`config.mk`:
```
export PLATFORM = ihp-sg13g2
export DESIGN_NAME = fetch_unit
export DESIGN_NICKNAME = d
export VERILOG_FILES = /design/src/rtl/fetch_unit.sv
export SDC_FILE = /design/constraint.sdc
export NUM_CORES = 1
export LEC_CHECK = 0
export ABC_CLOCK_PERIOD_IN_PS = 1500
export BUFFER_PORTS_ARGS = -buffer_cell sg13g2_buf_2
export CAP_MARGIN = 10
export CORE_MARGIN = 17
export CORE_UTILIZATION = 45
export DETAILED_ROUTE_END_ITERATION = 12
export PLACE_DENSITY = 0.68
export SYNTH_ARGS = -nofsm -noshare
export SYNTH_HDL_FRONTEND = slang
export SYNTH_SLANG_ARGS = --single-unit
```
`constraint.sdc`:
```
create_clock -name CLK -period 1.5 [get_ports CLK]
set_clock_uncertainty 0.1 [all_clocks]
set_input_delay 0.45 -clock CLK [delete_from_list [all_inputs] [get_ports CLK]]
set_output_delay 0.45 -clock CLK [all_outputs]
set_load 0.005 [all_outputs]
```
`src/rtl/fetch_unit.sv`:
```
// Program-counter and run-control sequencer for the 8-bit accumulator processor.
// Owns the PC, runs the IDLE/RUN/DONE start-halt handshake and counts RUN cycles.
module fetch_unit #(
  parameter int          PC_W       = 10,
  parameter int unsigned START_ADDR = 32'd0,
  parameter int          CYC_W      = 16
) (
  input  logic             CLK,
  input  logic             RST,
  input  logic             start_req,
  input  logic             halt_ctrl,
  input  logic [1:0]       branch_ctrl,
  input  logic             branch_cond,
  input  logic [7:0]       acc_in,
  input  logic             stall,
  output logic [PC_W-1:0]  pc_out,
  output logic             fetch_en,
  output logic             busy,
  output logic             done,
  output logic [CYC_W-1:0] cycle_count
);

  localparam logic [PC_W-1:0] START_PC = PC_W'(START_ADDR);

  typedef enum logic [1:0] {
    ST_IDLE = 2'd0,
    ST_RUN  = 2'd1,
    ST_DONE = 2'd2
  } state_t;

  state_t           r_state;
  state_t           w_state_nxt;
  logic [PC_W-1:0]  r_pc;
  logic [PC_W-1:0]  w_pc_nxt;
  logic [PC_W-1:0]  w_pc_inc;
  logic [PC_W-1:0]  w_pc_abs;
  logic [PC_W-1:0]  w_pc_rel;
  logic [CYC_W-1:0] r_cnt;
  logic [CYC_W-1:0] w_cnt_nxt;
  logic [CYC_W-1:0] w_cnt_sat;

  // Absolute target is zero-extended (or truncated); relative offset is sign-extended.
  assign w_pc_inc = r_pc + PC_W'(1'b1);
  assign w_pc_abs = PC_W'(acc_in);
  assign w_pc_rel = r_pc + PC_W'(signed'(acc_in));

  // Saturating RUN-cycle increment.
  always_comb begin
    w_cnt_sat = r_cnt;
    if (r_cnt == {CYC_W{1'b1}}) begin
      w_cnt_sat = r_cnt;
    end else begin
      w_cnt_sat = r_cnt + CYC_W'(1'b1);
    end
  end

  // Next-state, next-PC and counter logic.
  always_comb begin
    w_state_nxt = r_state;
    w_pc_nxt    = r_pc;
    w_cnt_nxt   = r_cnt;
    case (r_state)
      ST_IDLE: begin
        w_pc_nxt = START_PC;
        if (start_req) begin
          w_state_nxt = ST_RUN;
          w_cnt_nxt   = '0;
        end else begin
          w_state_nxt = ST_IDLE;
        end
      end
      ST_RUN: begin
        w_cnt_nxt = w_cnt_sat;
        if (stall) begin
          w_pc_nxt = r_pc;
        end else if (halt_ctrl) begin
          w_state_nxt = ST_DONE;
        end else begin
          case (branch_ctrl)
            2'b01:   w_pc_nxt = branch_cond ? w_pc_abs : w_pc_inc;
            2'b10:   w_pc_nxt = branch_cond ? w_pc_rel : w_pc_inc;
            default: w_pc_nxt = w_pc_inc;
          endcase
        end
      end
      ST_DONE: begin
        // Leaving DONE needs start_req low, so each run needs a fresh request.
        if (!start_req) begin
          w_state_nxt = ST_IDLE;
          w_pc_nxt    = START_PC;
        end else begin
          w_state_nxt = ST_DONE;
        end
      end
      default: begin
        w_state_nxt = ST_IDLE;
        w_pc_nxt    = START_PC;
      end
    endcase
  end

  // State, PC and cycle-counter registers.
  always_ff @(posedge CLK) begin
    if (RST) begin
      r_state <= ST_IDLE;
      r_pc    <= START_PC;
      r_cnt   <= '0;
    end else begin
      r_state <= w_state_nxt;
      r_pc    <= w_pc_nxt;
      r_cnt   <= w_cnt_nxt;
    end
  end

  assign pc_out      = r_pc;
  assign cycle_count = r_cnt;
  assign busy        = (r_state == ST_RUN);
  assign done        = (r_state == ST_DONE);
  assign fetch_en    = (r_state == ST_RUN) && !stall;

endmodule
```
### After elaboration in Yosys (flattened, before gate mapping)

Index checks and enable logic that the tools add are counted.

| storage, ports and cells | value |
|---|---|
| register bits | 28 |
| bits of input ports | 16 |
| output and inout bits | 29 |
| word-level logic and storage cells | 39 |

| operators by class | value |
|---|---|
| add/subtract/negate cells | 3 |
| eq/ne operators | 11 |
| muxes and demuxes | 15 |
| reductions and logical operators | 7 |

Operators by type and width:

| operator | count |
|---|---|
| $mux W10 | 5 |
| $pmux W10 S2 | 2 |
| $mux W16 | 2 |
| $pmux W16 S2 | 1 |
| $add A16 B1 Y16 const B | 1 |
| $eq A16 B16 Y1 const B | 1 |
| $ne A2 B2 Y1 const B | 6 |
| $add A10 B1 Y10 const B | 1 |
| $add A10 B10 Y10 | 1 |
| $mux W2 | 3 |
| $pmux W2 S3 | 1 |
| $reduce_and A3 Y1 | 2 |
| $eq A2 B1 Y1 const B | 2 |
| $eq A2 B2 Y1 const B | 2 |
| $logic_not A2 Y1 | 1 |
| $reduce_and A2 Y1 | 1 |
| $reduce_bool A2 Y1 | 1 |
| $logic_and A1 B1 Y1 | 1 |
| $logic_not A1 Y1 | 1 |
| $mux W1 | 1 |

### Logic depth before layout (Yosys ltp)

Gate-level depths: netlist (run 1).

| depth | value |
|---|---|
| word-level depth | 6 |
| mapped depth | 9 |
| gate-level depth less buffers | 8 |

### Worst setup path after synthesis (run 1)

Ideal clock, no wire load.

| timing | value |
|---|---|
| path type | input-to-reg |
| from | input acc_in[2] |
| to | register r_pc[7] (netlist: pc_out[7]) |
| setup time | 130 ps |
| data arrival time | 1331 ps |
| required time | 1270 ps |
| setup slack | -61 ps |
| stages on the path | 7 |
| buffers on the path | 0 |
| cells stage by stage | a21oi_2 o21ai_1 a221oi_1 nor4_2 xnor2_1 a221oi_1 nor3_1 |

| between the ends | value |
|---|---|
| longest elaborated chain between the ends | 6 |

RTL lines:

| element | line | source |
|---|---|---|
| start, declared | 14 | `input logic [7:0] acc_in,` |
| $add A10 B10 Y10 | 45 | `assign w_pc_rel = r_pc + PC_W'(signed'(acc_in));` |
| $mux W10 | 81 | `2'b10: w_pc_nxt = branch_cond ? w_pc_rel : w_pc_inc;` |
| $pmux W10 S2 | 79 | `case (branch_ctrl)` |
| $mux W10 | 76 | `end else if (halt_ctrl) begin` |
| $mux W10 | 74 | `if (stall) begin` |
| $pmux W10 S2 | 62 | `case (r_state)` |
| end signal, assigned | 110 | `r_pc <= w_pc_nxt;` |
| end, declared | 33 | `logic [PC_W-1:0] r_pc;` |

Every way passes these cells. The select of a mux whose other input is x is not followed.
A chain may end at the register's enable or synchronous reset.

### Worst setup path after layout (run 1)

| timing | value |
|---|---|
| from | input acc_in[1] |
| to | register r_pc[5] (netlist: pc_out[5]) |

The elaborated chain is that of the path after synthesis.

==> results of run 1 <==
[worst max-delay path by stage]
stage / start / endpoint / slack (ns) / cells past startpoint
global placement: acc_in[1] / pc_out[9] / -0.19 / 9
detailed placement: acc_in[1] / pc_out[5] / -0.22 / 10
floorplan: acc_in[1] / pc_out[7] / -0.03 / 7
CTS: acc_in[1] / pc_out[9] / 0.004 / 9
global route: acc_in[1] / pc_out[5] / -0.13 / 11
finish: acc_in[1] / pc_out[5] / -0.01 / 11
[routing by layer]
| metal | track usage (%) | part of all wire, % |
|---|---|---|
| Metal2 | 18.57 | 52 |
| Metal3 | 12.69 | 45 |
| Metal4 | 0 | 2.4 |
| Metal5 | 0 | 0 |
[worst reg2reg max path, stage delays in order (launching register included)]
cell and delay, ns:
dfrbpq_1 0.23, a22oi_1 0.07, buf_2 0.10, nor4_2 0.22, buf_2 0.14, buf_2 0.08, nor3_2 0.03, a21oi_2 0.09
xnor2_1 0.11, nand3_1 0.08, a21oi_1 0.09
[what timing repair did]
action | in CTS | in global routing
endpoints found under the setup margin | 1 | 12
cloned | 0 | 0
resized for setup | 1 | 16
setup buffers | 0 | 6
pin swaps | 0 | 25
[kinds of logic (layout without fill, tap and decap cells)]
logic type	after synthesis	after routing
other cells	1	28
mux	2	2
flops	28	28
compound gates	91	91
simple gates	157	157
xor+xnor	24	24
buf+inv	30	147
[per-stage QoR]
stage / worst slack [ns] / area (µm²)
finish: -0.01374 / 5621
global route: -0.1268 / 5621
CTS: 0.004057 / 5476
detailed placement: -0.2205 / 5398
global placement: -0.1896 / 5398
floorplan: -0.02588 / 4600
[cell type report]
class / count / area (µm²) / share of cell area [%]
Tie cell: 28 / 203.2 / 3.615
Sequential cell: 28 / 1375 / 24.47
Timing Repair Buffer: 128 / 1080 / 19.21
Multi-Input combinational cell: 274 / 2801 / 49.84
Clock buffer: 5 / 72.58 / 1.291
Inverter: 14 / 88.91 / 1.582
[power breakdown]
group          total (mW)  internal [mW]  switching, mW
Sequential           1.02           1.01        0.00362
Clock               0.293          0.124          0.169
Combinational       0.229         0.0936          0.135
Total                1.54           1.23          0.308
[cells in the final DEF, fill, tap and decap left out, drive strengths merged, types with 11 or more instances in the layout]
cell    count
buf       133
o21ai      38
inv        14
nand3      15
nor3       12
tiehi      28
xnor2      15
a22oi      11
nand2b     11
dfrbpq     28
nor2       35
a21oi      30
nand2      36
[state kept, by name, indices dropped and copies added (netlist names)]
signal / count
cycle_count: 16
pc_out: 10
r_state: 2
==> impl_metrics.yaml, run 1 <==
timing:
  rsz0062_at_grt: "yes"
  timing.final.crit_period_ns: 1.514
  fin_crit_sh_pct: 100.9
  setup_ws_ns: -0.01374
  maxSlewViolCount: 0
  worst_slew_pin_slew_ns: 0.2654
  setup-tns-final_ns: -0.01374
  finalSetupViolations: 1
  worst_slew_margin_rel_pct: 89.41
  fmaxAchievable_ghz: 0.6606
  drv_fanout: 0
  timing_hold_violations_final: 0
  hold-worst-slack_ns: 0.2211
route:
  detailroute.wirelength.metal3_um: 4408
  routedWlPerCell_um: 20.48
  route.antenna.remaining_nets: 0
  detailroute.via_count: 2682
  first_iteration_detailed_routing_drc_count: 165
  drc: 0
  routed_length_on_metal2_um: 5129
  route.final.wire_length_um: 9771
  drt-pass1-iter-count: 4
  metal4_wirelength_um: 233
  vias_per_cell: 5.623
setup_path:
  criticalPathCategory: "input port to flop"
  timing.critical_path.to_type: "flop"
  regToRegSetupSlack_ns: 0.05
  critical-path-top-cell-by-count: "buf_2"
  r2r-start: "pc_out[0]"
  worst-r2r-cell-count: 10
  path_delay_family: "buffers and inverters"
  critPathBufInv: 4
  crit-reg2reg-capture: "pc_out[5]"
  path_cells: "buf_16 -> a22oi_1 -> buf_2 -> nor4_2 -> buf_2 -> buf_2 -> nor3_2 -> a21oi_2 -> xnor2_1 -> nand3_1 -> a21oi_1"
  crit_path_top_delay_cell: "nor4_2"
  crit_fanout: 4
  worst_ep_required_time_ns: 1.47
  timing.critical_path.slowest_cell_delay_ns: 0.22
  crit_arrival_ns: 1.49
  critPathLaunchType: "input port"
yosys:
  netlist_top_cells_area: "dfrbpq_1 (31%), o21ai_1 (7.8%), nand2_1 (5.8%), a21oi_1 (5.8%), nor2_1 (5.6%)"
  syn_area_per_cell_um2: 13.22
  dominant_cell_type_by_area_after_synthesis: "dfrbpq_1"
  ys_seq_elements: 28
  postSynth.topFlopCell: "dfrbpq_1"
  syn-instance-count: 333
  warning_count_from_the_yosys_run: 1
  post-synth-top-count-cell: "o21ai_1"
  yosysTopAreaCellShare_pct: 31.15
  synth_comb_area_leader: "simple AND/OR/NAND/NOR gates"
  ys_seq_area_share_pct: 31.15
  synth-compound-area-share_pct: 20.80
  synth_area_um2: 4404
  yosys.cell_types.count: 39
  synthMuxAreaShare_pct: 0.8241
  synth-simple-area-share_pct: 32.84
  synth-xor-area-share_pct: 7.912
  synthTopCellsByCount: "o21ai_1 (38), nand2_1 (35), nor2_1 (34)"
cts:
  htree_levels: 2
  clk_path_buf_depth: 2
  clock_buffer_count_from_cts: 5
  cts.hold.buffers_added: 0
  path_clk_slew_ns: 0.06
  cts_sinks: 28
  insertion_delay_ns: 0.20
  clock-root-buffer: "buf_4"
  cts_tree: "built"
die:
  n_tap_cell: 0
  placeableCoreArea_um2: 9299
  start_util_pct: 47.36
  fp.dieH_um: 132.9
  ioPinCount: 45
  area_of_the_die_um2: 17670
  floorplan.rows: 25
  die_w_um: 132.9
final_layout:
  instances_no_fill: 477
  fill_cells: 549
  postLayoutCoreUtil_pct: 60.45
  synthToLayoutAreaGrowth_pct: 27.65
  antenna-diode-count: 0
  number_of_nets_in_the_finished_design: 495
  drive_above_1_share_pct: 18.87
placement:
  place.port_buffers: 44
  dp_cells: 467
  gp_congestion: 0.4744
  post-dp-hpwl_um: 7987
run_status:
  result_of_the_run: "finished, violations left"
  failed_checks: "setup timing"
worst_hold_path:
  hp-class: "flop to flop"
  worstHoldPathCells: 1
  timing.hold.worst.start: "cycle_count[7]"
  hold_end: "cycle_count[7]"
grt:
  grt_first_pass_wirelength_um: 15830
  grt_pass1_vias: 2719
  grt.overflow.total: 0
  combined_global_route_utilization_of_all_metal_layers_pct: 7.648
  antenna_violations_before_repair: 0
  maximum_number_of_pins_on_one_net_before_global_route_repair: 9
run:
  number_of_max_cap_violations: 0
power:
  vdd_ir_drop_max_mv: 8.395
  power_density_of_the_placed_cells_nw_per_um2: 273.8
  post_layout_power_mw: 1.539
  power.static_leakage_nw: 249.5
Power figures use the tool's default switching activity.
==> inputs of run 2 (changes only) <==
--- a/config.mk
+++ b/config.mk
@@ -6,7 +6,7 @@
 export NUM_CORES = 1
 export LEC_CHECK = 0
 export ABC_CLOCK_PERIOD_IN_PS = 1500
-export BUFFER_PORTS_ARGS = -buffer_cell sg13g2_buf_2
+export BUFFER_PORTS_ARGS = -buffer_cell sg13g2_buf_4
 export CAP_MARGIN = 10
 export CORE_MARGIN = 17
 export CORE_UTILIZATION = 45
==> run 2 against run 1 <==
- the flow now finishes without violations
- design area is 3.4% higher
- fmax is 2.2% higher
- non-clock buffer count is 6 lower
- via count is 1.1% lower
- setup slack better by 0.033 ns
- routed wire length is 0.28% lower
- sequential cell count stayed put
- sequential share of layout area is 0.83 points lower
- largest cell class unchanged
==> impl_metrics.yaml, run 2 (synthesis results as in run 1) <==
run_status:
  result_of_the_run: "complete, no violations"
setup_path:
  crit_fanout: 4
  worst_ep_required_time_ns: 1.48
  regToRegSetupSlack_ns: 0.07
  timing.critical_path.to_type: "flop"
  criticalPathCategory: "input port to flop"
  crit_arrival_ns: 1.47
  worst-r2r-cell-count: 7
  critPathLaunchType: "input port"
  crit-reg2reg-capture: "pc_out[9]"
  r2r-start: "pc_out[1]"
timing:
  fmaxAchievable_ghz: 0.6754
  timing.final.crit_period_ns: 1.481
  timing_hold_violations_final: 0
  setup-tns-final_ns: 0
  maxSlewViolCount: 0
  setup_ws_ns: 0.01941
  worst_slew_margin_rel_pct: 90.31
  finalSetupViolations: 0
  rsz0062_at_grt: "yes"
  drv_fanout: 0
  fin_crit_sh_pct: 98.71
  worst_slew_pin_slew_ns: 0.2429
die:
  area_of_the_die_um2: 17670
  ioPinCount: 45
  n_tap_cell: 0
  start_util_pct: 47.36
  floorplan.rows: 25
  fp.dieH_um: 132.9
  die_w_um: 132.9
  placeableCoreArea_um2: 9299
grt:
  combined_global_route_utilization_of_all_metal_layers_pct: 7.446
  metal2_usage_pct: 18.01
  grt.overflow.total: 0
  antenna_violations_before_repair: 0
  busiest_layer: "Metal2"
  grtUsagemetal4_pct: 0
  grt_first_pass_wirelength_um: 15520
  grt_pass1_vias: 2635
  maximum_number_of_pins_on_one_net_before_global_route_repair: 9
  global_route_metal3_utilization_pct: 12.41
power:
  power_frac_comb_pct: 15.9
  power.static_leakage_nw: 242.1
  vdd_ir_drop_max_mv: 4.045
  internal_power_mw: 1.246
  net-switching-power_uw: 302.1
  pwr-share-clk_pct: 18.4
  netSwitchingFraction_pct: 19.51
  power_density_of_the_placed_cells_nw_per_um2: 266.5
  post_layout_power_mw: 1.548
  seq_power_share_pct: 65.7
final_layout:
  finish.instance_area_um2: 5810
  number_of_nets_in_the_finished_design: 489
  antenna-diode-count: 0
  postLayoutCoreUtil_pct: 62.48
  fill_cells: 554
  leading_cell_types_in_the_layout_fill_and_taps_excluded: "buf_1 (68), buf_4 (48), o21ai_1 (38)"
  drive_above_1_share_pct: 17.83
  mostFrequentLayoutCell: "buf_1"
  largest_register_ff_count: 16
  seq_area_um2: 1374
  synthToLayoutAreaGrowth_pct: 31.93
  multi_input_logic_area_um2: 2781
cts:
  htree_levels: 2
  cts_tree: "built"
  insertion_delay_ns: 0.19
  clock_buffer_count_from_cts: 5
  path_clk_slew_ns: 0.05
  cts_sinks: 28
  clk_path_buf_depth: 2
  clock-root-buffer: "buf_4"
placement:
  gp_congestion: 0.4762
  dpl-instance-area_um2: 5617
  post-dp-hpwl_um: 8040
  post-place-ws_ns: -0.2318
  place.port_buffers: 44
route:
  metal4_wirelength_um: 232
  routed_length_on_metal2_um: 5178
  detailroute.wirelength.metal3_um: 4333
  routedWlPerCell_um: 20.69
  first_iteration_detailed_routing_drc_count: 105
  route.final.wire_length_um: 9744
  drc: 0
  vias_per_cell: 5.633
  detailroute.via_count: 2653
  route.antenna.remaining_nets: 0
  drt-pass1-iter-count: 4
run:
  number_of_max_cap_violations: 0
worst_hold_path:
  hold_end: "cycle_count[13]"
  timing.hold.worst.start: "cycle_count[13]"
  hp-class: "flop to flop"
  worstHoldPathCells: 2
[run 2: cell types whose count changed in the layout (fill, tap and decap cells not counted), moves of 2 or more]
cell,delta
a21oi_1,+2
a21oi_2,-2
buf_4,+43
buf_1,-5
buf_2,-44
[run 2: worst max path at each step]
| stage | slack [ns] | cells after the start | to | startpoint |
|---|---|---|---|---|
| finish | 0.02 | 8 | pc_out[9] | acc_in[1] |
| detailed placement | -0.23 | 8 | pc_out[9] | acc_in[1] |
| CTS | -0.008 | 9 | pc_out[5] | acc_in[1] |
| global route | -0.06 | 8 | pc_out[8] | acc_in[1] |
| global placement | -0.20 | 8 | pc_out[9] | acc_in[1] |
| floorplan | -0.03 | 7 | pc_out[7] | acc_in[1] |
[run 2: timing repair]
action	in CTS	in global routing
hold buffers	0	0
endpoints found under the setup margin	1	9
setup buffers	0	3
gates resized for setup	1	10
pin swaps	0	15
[run 2: metrics by stage]
stage,hold WS [ns],cells
3_5_place_dp,0.2227,463
5_1_grt,0.2831,471
3_3_place_gp,0.2212,463
2_1_floorplan,0.1892,360
4_1_cts,0.2393,468
6_report,0.2331,471
[run 2: power by group through the flow]
stage          Combinational (mW)  Sequential [mW]  Clock (mW)
2_1_floorplan               0.133             1.03           0
3_3_place_gp                0.228             1.03           0
3_5_place_dp                0.230             1.03           0
4_1_cts                     0.231             1.02       0.298
5_1_grt                     0.270             1.02       0.321
6_report                    0.246             1.02       0.285
[run 2: area by class of cell]
type / count / area share (%)
Timing Repair Buffer: 122 / 22.20
Multi-Input combinational cell: 274 / 47.88
Sequential cell: 28 / 23.64
Tie cell: 28 / 3.498
Clock buffer: 5 / 1.249
Inverter: 14 / 1.530
[run 2: critical path, stage by stage]
cell and delay, ns:
buf_16 0.05, a22oi_1 0.13, nor4_2 0.27, nor3_2 0.10, o21ai_1 0.10, nand4_1 0.12
xnor2_1 0.12, a21o_1 0.12
[run 2: per-layer routing]
layer | part of all wire, % | up-vias
Metal2 | 53 | 1151
Metal5 | 0 | -
Metal3 | 44 | 53
Metal1 | - | 1449
Metal4 | 2.4 | 0
==> inputs of run 3 (changes only) <==
--- a/config.mk
+++ b/config.mk
@@ -15,3 +15,4 @@
 export SYNTH_ARGS = -nofsm -noshare
 export SYNTH_HDL_FRONTEND = slang
 export SYNTH_SLANG_ARGS = --single-unit
+export TNS_END_PERCENT = 5
==> constraint.sdc (replaced) <==
create_clock -name CLK -period 1.5 [get_ports CLK]
set_clock_uncertainty 0.1 [all_clocks]
set_input_delay 0.3 -clock CLK [delete_from_list [all_inputs] [get_ports CLK]]
set_output_delay 0.3 -clock CLK [all_outputs]
set_load 0.005 [all_outputs]
==> run 3 against run 2 <==
- first-iteration DRC count up 50%
- combinational power is 9.8% lower
- sequential cell count is the same
- critical endpoint is now pc_out[8]
- hold slack worse by 0.039 ns
- total power is 1.1% lower
- via count shrank 0.75%
==> impl_metrics.yaml, run 3 (synthesis results as in run 1) <==
setup_path:
  critPathBufInv: 0
  crit_path_top_delay_cell: "nor4_2"
  regToRegSetupSlack_ns: 0.08
  critPathLaunchType: "flop"
  timing.critical_path.to_type: "flop"
  crit_fanout: 4
  path_cells: "a22oi_1 -> o21ai_1 -> a21oi_2 -> nor4_2 -> or2_1 -> nand4_1 -> o21ai_1"
  critical-path-top-cell-by-count: "o21ai_1"
  worst_ep_required_time_ns: 1.48
  criticalPathCategory: "flop to flop"
  worst-r2r-cell-count: 7
  crit_arrival_ns: 1.40
  r2r-start: "pc_out[1]"
  timing.critical_path.slowest_cell_delay_ns: 0.22
  path_delay_family: "compound AO/OA/AOI/OAI gates"
  crit-reg2reg-capture: "pc_out[8]"
route:
  vias_per_cell: 5.890
  drt-pass1-iter-count: 4
  route.final.wire_length_um: 9714
  routedWlPerCell_um: 21.73
  route.antenna.remaining_nets: 0
  detailroute.via_count: 2633
  first_iteration_detailed_routing_drc_count: 157
  drc: 0
worst_hold_path:
  hp-class: "input port to flop"
  hold_end: "r_state[1]"
  timing.hold.worst.start: "halt_ctrl"
  worstHoldPathCells: 3
die:
  start_util_pct: 47.36
  ioPinCount: 45
  floorplan.rows: 25
  n_tap_cell: 0
  placeableCoreArea_um2: 9299
  fp.dieH_um: 132.9
  area_of_the_die_um2: 17670
  die_w_um: 132.9
run:
  number_of_max_cap_violations: 0
final_layout:
  drive_above_1_share_pct: 18.34
  number_of_nets_in_the_finished_design: 465
  postLayoutCoreUtil_pct: 59.71
  largest_register_ff_count: 16
  instances_no_fill: 447
  finish.instance_area_um2: 5552
  antenna-diode-count: 0
  leading_cell_types_in_the_layout_fill_and_taps_excluded: "buf_4 (49), buf_1 (49), o21ai_1 (38)"
  synthToLayoutAreaGrowth_pct: 26.08
  fill_cells: 561
cts:
  path_clk_slew_ns: 0.05
  clock_buffer_count_from_cts: 5
  cts_sinks: 28
  cts_tree: "built"
  clock-root-buffer: "buf_4"
  cts.hold.buffers_added: 0
  htree_levels: 2
  insertion_delay_ns: 0.20
  clk_path_buf_depth: 2
grt:
  combined_global_route_utilization_of_all_metal_layers_pct: 7.619
  antenna_violations_before_repair: 0
  maximum_number_of_pins_on_one_net_before_global_route_repair: 9
  grt_first_pass_wirelength_um: 15830
  grt.overflow.total: 0
  grt_pass1_vias: 2674
power:
  vdd_ir_drop_max_mv: 4.130
  power_density_of_the_placed_cells_nw_per_um2: 275.9
  post_layout_power_mw: 1.532
  power.static_leakage_nw: 254.4
timing:
  setup_ws_ns: 0.07927
  timing.final.crit_period_ns: 1.421
  timing_hold_violations_final: 0
  fmaxAchievable_ghz: 0.7039
  maxSlewViolCount: 0
  finalSetupViolations: 0
  worst_slew_margin_rel_pct: 87.38
  rsz0062_at_grt: "yes"
  worst_slew_pin_slew_ns: 0.3165
  fin_crit_sh_pct: 94.72
  drv_fanout: 0
placement:
  dp_cells: 440
  post-dp-hpwl_um: 8039
  gp_congestion: 0.4840
  post-place-ws_ns: -0.1187
  dpl-instance-area_um2: 5432
  place.port_buffers: 44
run_status:
  result_of_the_run: "complete, no violations"
==> run 3: how the worst max path moves through the flow <==
stage | cells after the start | startpoint | slack, ns | to
global placement | 8 | acc_in[1] | -0.08 | pc_out[9]
floorplan | 7 | acc_in[2] | 0.09 | pc_out[7]
CTS | 7 | pc_out[1] | 0.02 | pc_out[9]
finish | 7 | pc_out[1] | 0.08 | pc_out[8]
detailed placement | 8 | acc_in[1] | -0.12 | pc_out[9]
global route | 6 | cycle_count[0] | -0.02 | cycle_count[6]
==> run 3: routing by layer <==
metal	vias to the layer above	GRT usage (%)	wire (µm)
Metal3	54	12.39	4374
Metal4	0	0	167
Metal2	1177	18.83	5172
Metal5	-	0	0
Metal1	1402	-	-
==> run 3: repair_timing <==
action	in CTS	in global routing
setup buffers	0	2
endpoints found under the setup margin	0	14
gates resized for setup	0	12
==> run 3: worst register-to-register path: stages (launching register included) <==
cell and delay, ns:
dfrbpq_2 0.21, a22oi_1 0.17, o21ai_1 0.18, a21oi_2 0.09, nor4_2 0.22, or2_1 0.13
nand4_1 0.10, o21ai_1 0.09
==> run 3: final cells by class <==
cell class | instances | area [µm²] | share of cell area [%]
inverter | 14 | 88.91 | 1.601
multi-input combinational | 274 | 2762 | 49.74
tie | 28 | 203.2 | 3.660
clock buffer | 5 | 72.58 | 1.307
timing repair buffer | 98 | 1040 | 18.73
sequential | 28 | 1386 | 24.97
==> run 3: where the power goes <==
group	switching, mW	internal, mW
Sequential	0.00345	1.01
Combinational	0.132	0.0898
Clock	0.167	0.124
==> run 3: through the flow <==
step	TNS (ns)	hold slack (ns)
floorplan	0	0.1892
global placement	-0.3179	0.2257
detailed placement	-0.5137	0.2178
CTS	0	0.1914
global route	-0.02665	0.1961
finish	0	0.1939
